**src/rtl/eth_rx_pkg.sv**
```systemverilog
// eth_rx_pkg
//   Constants shared by the RX counter bank and the RX state machine, so that
//   terminal counts cannot diverge between the two. It also holds the decoded
//   "field" selector used by the counter bank.
package eth_rx_pkg;

   localparam int PRE_LAST       = 13;  // last preamble nibble count
   localparam int SFD_LAST       = 1;   // last SFD nibble count
   localparam int ADDR_LAST_BYTE = 5;   // DA/SA are 6 bytes
   localparam int LEN_LAST_BYTE  = 1;   // length/type is 2 bytes
   localparam int IFG_CNT_MAX    = 24;  // nibbles of legal inter-frame gap
   localparam int IFG_CNT_W      = 5;

   // Field currently being counted, after priority resolution of the
   // one-hot state inputs.
   typedef enum logic [2:0] {
      FLD_CLR,
      FLD_PRE,
      FLD_SFD,
      FLD_ADDR,
      FLD_LEN,
      FLD_DATA0,
      FLD_DATA1
   } field_e;

endpackage

```
**src/rtl/eth_rx_ifgcnt.sv**
```systemverilog
// eth_rx_ifgcnt
//   Saturating inter-frame-gap counter.
//   Ports:
//     MRxClk, Reset : receive clock, asynchronous active-high reset
//     Clear         : synchronous clear (wins over Incr)
//     Incr          : count up by one, saturating at CNT_MAX
//     CountEqMax    : counter has reached CNT_MAX
module eth_rx_ifgcnt
   import eth_rx_pkg::*;
#(
   parameter int CNT_MAX = IFG_CNT_MAX,
   parameter int CNT_W   = IFG_CNT_W
) (
   input  logic MRxClk,
   input  logic Reset,
   input  logic Clear,
   input  logic Incr,
   output logic CountEqMax
);

   logic [CNT_W-1:0] ifgCount;

   assign CountEqMax = (ifgCount == CNT_W'(CNT_MAX));

   always_ff @(posedge MRxClk or posedge Reset) begin
      if (Reset)
         ifgCount <= '0;
      else if (Clear)
         ifgCount <= '0;
      else if (Incr && !CountEqMax)
         ifgCount <= ifgCount + 1'b1;
   end

endmodule

```
**src/rtl/eth_rxcounters.sv**
```systemverilog
// eth_rxcounters
//   Receive-side counter bank for the RX state machine. It keeps the field
//   counter (nibbles in PREAMBLE/SFD, bytes elsewhere), the nibble phase inside
//   DA/SA/LENGTH bytes and the inter-frame-gap counter, and it decodes the flags
//   the FSM uses to time its transitions.
//   Ports:
//     MRxClk, Reset      : receive clock, asynchronous active-high reset
//     MRxDV              : MII data valid; counting only advances while high
//     State*             : one-hot RX FSM state (StateData = {DATA1,DATA0})
//     r_IFG              : ignore-IFG config, forces IFGCounterEq24
//     MaxFL              : maximum number of data bytes
//     ByteCnt, Rx_NibCnt : field counter and nibble phase
//     ByteCntEq0/Great2/MaxFrame, IFGCounterEq24 : decoded flags
module eth_rxcounters
   import eth_rx_pkg::*;
#(
   parameter int IFG_MAX   = IFG_CNT_MAX,
   parameter int BYTECNT_W = 16
) (
   input  logic                 MRxClk,
   input  logic                 Reset,
   input  logic                 MRxDV,
   input  logic                 StateIdle,
   input  logic                 StateDrop,
   input  logic                 StatePreamble,
   input  logic                 StateSFD,
   input  logic                 StateDA,
   input  logic                 StateSA,
   input  logic                 StateLength,
   input  logic [1:0]           StateData,
   input  logic                 r_IFG,
   input  logic [BYTECNT_W-1:0] MaxFL,
   output logic [BYTECNT_W-1:0] ByteCnt,
   output logic                 Rx_NibCnt,
   output logic                 ByteCntEq0,
   output logic                 ByteCntGreat2,
   output logic                 ByteCntMaxFrame,
   output logic                 IFGCounterEq24
);

   field_e               field;
   logic [BYTECNT_W-1:0] byteCntNxt;
   logic                 nibCntNxt;
   logic                 idleOrDrop;
   logic                 ifgEq;

   assign idleOrDrop = StateIdle | StateDrop;

   // Priority when the FSM is broken and several bits are set:
   // IDLE/DROP, then SFD, then DATA, then the remaining fields.
   always_comb begin
      field = FLD_CLR;
      if (idleOrDrop)         field = FLD_CLR;
      else if (StateSFD)      field = FLD_SFD;
      else if (StateData[1])  field = FLD_DATA1;
      else if (StateData[0])  field = FLD_DATA0;
      else if (StatePreamble) field = FLD_PRE;
      else if (StateDA | StateSA) field = FLD_ADDR;
      else if (StateLength)   field = FLD_LEN;
   end

   // Terminal counts wrap to zero on the edge where the FSM leaves the field,
   // so every field starts at ByteCnt=0, Rx_NibCnt=0.
   always_comb begin
      byteCntNxt = ByteCnt;
      nibCntNxt  = Rx_NibCnt;
      if (field == FLD_CLR) begin
         byteCntNxt = '0;
         nibCntNxt  = 1'b0;
      end else if (MRxDV) begin
         nibCntNxt = 1'b0;
         case (field)
            FLD_PRE:
               byteCntNxt = (ByteCnt == BYTECNT_W'(PRE_LAST)) ? '0 : ByteCnt + 1'b1;
            FLD_SFD:
               byteCntNxt = (ByteCnt == BYTECNT_W'(SFD_LAST)) ? '0 : ByteCnt + 1'b1;
            FLD_ADDR, FLD_LEN: begin
               // {ByteCnt,Rx_NibCnt} behaves as a single nibble counter
               if (Rx_NibCnt && ByteCnt == BYTECNT_W'((field == FLD_ADDR) ?
                                                      ADDR_LAST_BYTE : LEN_LAST_BYTE))
                  byteCntNxt = '0;
               else begin
                  nibCntNxt = ~Rx_NibCnt;
                  if (Rx_NibCnt)
                     byteCntNxt = ByteCnt + 1'b1;
               end
            end
            FLD_DATA1:
               // one byte per DATA0/DATA1 pair; saturates, never wraps
               if (ByteCnt < MaxFL)
                  byteCntNxt = ByteCnt + 1'b1;
            default: ;
         endcase
      end
   end

   always_ff @(posedge MRxClk or posedge Reset) begin
      if (Reset) begin
         ByteCnt   <= '0;
         Rx_NibCnt <= 1'b0;
      end else begin
         ByteCnt   <= byteCntNxt;
         Rx_NibCnt <= nibCntNxt;
      end
   end

   assign ByteCntEq0      = (ByteCnt == '0);
   assign ByteCntGreat2   = (ByteCnt > BYTECNT_W'(2));
   assign ByteCntMaxFrame = (|StateData) && (ByteCnt == MaxFL);

   // The gap restarts once a frame is committed (SFD/DATA) and accumulates in
   // IDLE, DROP and PREAMBLE; IDLE/DROP outrank the clear.
   eth_rx_ifgcnt #(
      .CNT_MAX (IFG_MAX),
      .CNT_W   (IFG_CNT_W)
   ) u_ifgcnt (
      .MRxClk     (MRxClk),
      .Reset      (Reset),
      .Clear      (~idleOrDrop & (StateSFD | (|StateData))),
      .Incr       (idleOrDrop | StatePreamble),
      .CountEqMax (ifgEq)
   );

   assign IFGCounterEq24 = ifgEq | r_IFG;

endmodule

```
**config.mk**
```make
export PLATFORM = asap7
export DESIGN_NAME = eth_rxcounters
export DESIGN_NICKNAME = d
export VERILOG_FILES = /design/src/rtl/eth_rx_pkg.sv /design/src/rtl/eth_rx_ifgcnt.sv /design/src/rtl/eth_rxcounters.sv
export SDC_FILE = /design/constraint.sdc
export NUM_CORES = 1
export LEC_CHECK = 0
export BUFFER_PORTS_ARGS = -buffer_cell BUFx2_ASAP7_75t_R
export CORE_MARGIN = 1.5
export CORE_UTILIZATION = 51
export CORNER = TC
export DETAILED_ROUTE_END_ITERATION = 12
export PLACE_DENSITY = 0.86
export SYNTH_ARGS = -nofsm -noshare
export SYNTH_HDL_FRONTEND = slang
export SYNTH_SLANG_ARGS = --single-unit
```
**constraint.sdc**
```tcl
# times in ps, capacitances in fF
create_clock -name MRxClk -period 330 [get_ports MRxClk]
set_input_delay 66 -clock MRxClk [delete_from_list [all_inputs] [get_ports MRxClk]]
set_output_delay 66 -clock MRxClk [all_outputs]
set_load 5 [all_outputs]
```
==> flow_summary.json <==
{
  "status": "complete, but fails checks",
  "violations": "setup timing",
  "hold_viol": 0,
  "grt_use_total_pct": 7.59,
  "grt_pass1_vias": 2682,
  "synth_simple_gate_area_share_pct": 27.3,
  "fin_crit_sh_pct": 108,
  "yosys.cell_count.top_type": "INVx1",
  "stdcell_count": 414,
  "core_area_um2": 59.6,
  "place_congestion": 0.530,
  "syn-mean-instance-area_um2": 0.130,
  "rr_worst_depth": 6,
  "rsz0062_at_grt": "yes",
  "rows": 28,
  "synth_compound_area_share_pct": 29.0,
  "gr-total-overflow": 0,
  "post-route-util_pct": 71.1,
  "crit_required_ps": 264,
  "drtAntennaViolNets": 0,
  "p_leak_uw": 0.0388,
  "die_y_um": 10.9,
  "fmax_mhz": 2800,
  "synth_area_um2": 32.0,
  "clock_skew_ps": 5.65,
  "htree_levels": 1,
  "clk_pin_slew_ps": 41,
  "yosysTopAreaCell": "DFFASRHQNx1",
  "wl_um": 808,
  "finalSetupTns_ps": -137,
  "ys.flop_type": "DFFASRHQNx1",
  "hpwl_um": 592,
  "worst_slew_pin_slew_ps": 204,
  "cp-end-kind": "output port",
  "cts_buffers": 3,
  "slew_violations": 0,
  "cts_hold_buf": 0,
  "holdCritPathClass": "in -> reg",
  "slew_headroom_pct": 36.1,
  "dieArea_um2": 119,
  "synthXorXnorAreaFrac_pct": 7.02,
  "firstDrtPassIters": 4,
  "p_per_area_nw_per_um2": 4190,
  "synth_commonest_cells": "INVx1 (30), DFFASRHQNx1 (22), OR3x1 (17)",
  "grt_pass1_wl_um": 1230,
  "worst_setup_path_start_kind": "flip-flop",
  "synth_comb_area_leader": "compound AO/OA/AOI/OAI gates",
  "drt_iter0_drc": 69,
  "drive_gt1_share_pct": 47.2,
  "synth_seq_cells": 22,
  "hold_path_depth": 3,
  "areaGrowthSynthToFinish_pct": 32.6,
  "place_area_um2": 39.0,
  "drc_errors": 0,
  "cts-root-buf": "BUFx2",
  "irDropWorstVdd_v": 0.00203,
  "clockBufferDepth": 2,
  "netlist_instances": 246,
  "cp.arrival_ps": 291,
  "cp_max_fo": 2,
  "via_per_inst": 7.03,
  "maxCapViolations": 0,
  "yosysSeqAreaShare_pct": 26.1,
  "wl_per_cell_um": 1.95,
  "setup_viol": 17,
  "finalWorstSetupSlack_ps": -27.1,
  "synthAdderAreaFrac_pct": 0.410,
  "initial_core_util_pct": 53.6,
  "cts_sinks": 22,
  "nFillCells": 289,
  "power.total_uw": 178,
  "period_needed_ps": 357,
  "critPathKind": "reg -> out",
  "diodes": 0,
  "synth-async-reset-ratio_pct": 100,
  "post-route-cell-area_um2": 42.4,
  "cts_tree": "done",
  "place_inst": 380,
  "yosys_warnings": 1,
  "io_buffers": 49,
  "num_vias": 2910,
  "grt_max_degree": 23,
  "io_pins": 50,
  "clk_latency_ps": 50,
  "die-width_um": 10.9,
  "synthDistinctLibCells": 34,
  "synth_top_area_share_pct": 26.1,
  "nets": 388,
  "regToRegSetupSlack_ps": -11,
  "netlist_top_cells_area": "DFFASRHQNx1 (26%), OAI22x1 (6.8%), XNOR2x2 (5.5%)"
}
## per-layer routing
layer	wire [um]	vias to the layer above	global-route usage [%]
M6	0	0	0
M7	0	-	0
M5	36	0	2.30
M1	-	1091	-
M3	431	220	16.8
M4	75	38	2.06
M2	264	1561	15.3
## area by class of cell
class | instances | area (um^2) | area share [%]
Tie cell | 22 | 0.962 | 2.27
Clock buffer | 4 | 0.394 | 0.928
Multi-Input combinational cell | 172 | 20.7 | 48.8
Inverter | 30 | 1.31 | 3.09
Timing Repair Buffer | 108 | 9.07 | 21.4
Tap cell | 56 | 1.63 | 3.85
Sequential cell | 22 | 8.34 | 19.7
## path summary, 6_finish.rpt
kind                                        end                  from
max                             ByteCntMaxFrame            ByteCnt[6]
min                                   Rx_NibCnt                 MRxDV
min in group asynchronous           ByteCnt[10]                 Reset
max reg2reg                         ByteCnt[14]            ByteCnt[0]
min reg2reg                u_ifgcnt.ifgCount[3]  u_ifgcnt.ifgCount[2]
max in group asynchronous            ByteCnt[2]                 Reset
## power breakdown
part | internal [uW] | leakage [uW] | switching [uW]
Clock | 19.6 | 0.000443 | 25.4
Combinational | 34.7 | 0.0351 | 35.9
Sequential | 56.3 | 0.00321 | 5.57
## state kept, by name (all words and copies together), names as in the netlist
signal             cells
ByteCnt               16
Rx_NibCnt              1
u_ifgcnt.ifgCount      5
## stage by stage
stage,setup slack (ps),hold slack [ps]
2_1_floorplan,-8.98,67.1
6_report,-27.1,55.2
3_3_place_gp,-1.46,70.7
5_1_grt,-33.5,54.3
3_5_place_dp,-1.80,70.9
4_1_cts,-25.1,55.3
## cell families after synthesis
kind of cell,Yosys count
XOR/XNOR,14
AND/OR/NAND/NOR,90
buffers and inverters,52
flip-flops,22
other,1
AO/OA/AOI/OAI,66
adder cells (fa/ha/maj),1
## worst max-delay path, cell delays in order, from the launching register on
cell	delay, ps
DFFASRHQNx1	68
BUFx3	23
XNOR2x2	36
OR4x1	36
OR5x1	41
NOR2x1	12
BUFx3	24
## cells in the final DEF (no fill, tap or decap), types with 4 or more instances in the layout
cell,instances
AOI211x1,7
TIEHIx1,22
BUFx6f,5
INVx1,30
BUFx2,49
XNOR2x2,11
NAND2x1,8
OR5x1,7
AND4x2,4
DFFASRHQNx1,22
OR2x2,12
AOI221x1,4
NOR2x1,6
OR3x1,17
AND3x1,12
OA211x2,5
AO21x1,6
AO221x1,4
OAI21x1,11
AND2x2,8
OAI22x1,15
OA21x2,4
BUFx3,57
OR4x1,9
## what timing repair did
action / in CTS / in global routing
pin swaps: 5 / 14
setup buffers: 19 / 12
resized for setup: 8 / 3
endpoints found under the hold margin: 0 / 0
cloned: 0 / 2
setup endpoints to repair: 3 / 18
Power figures use the tool's default switching activity.
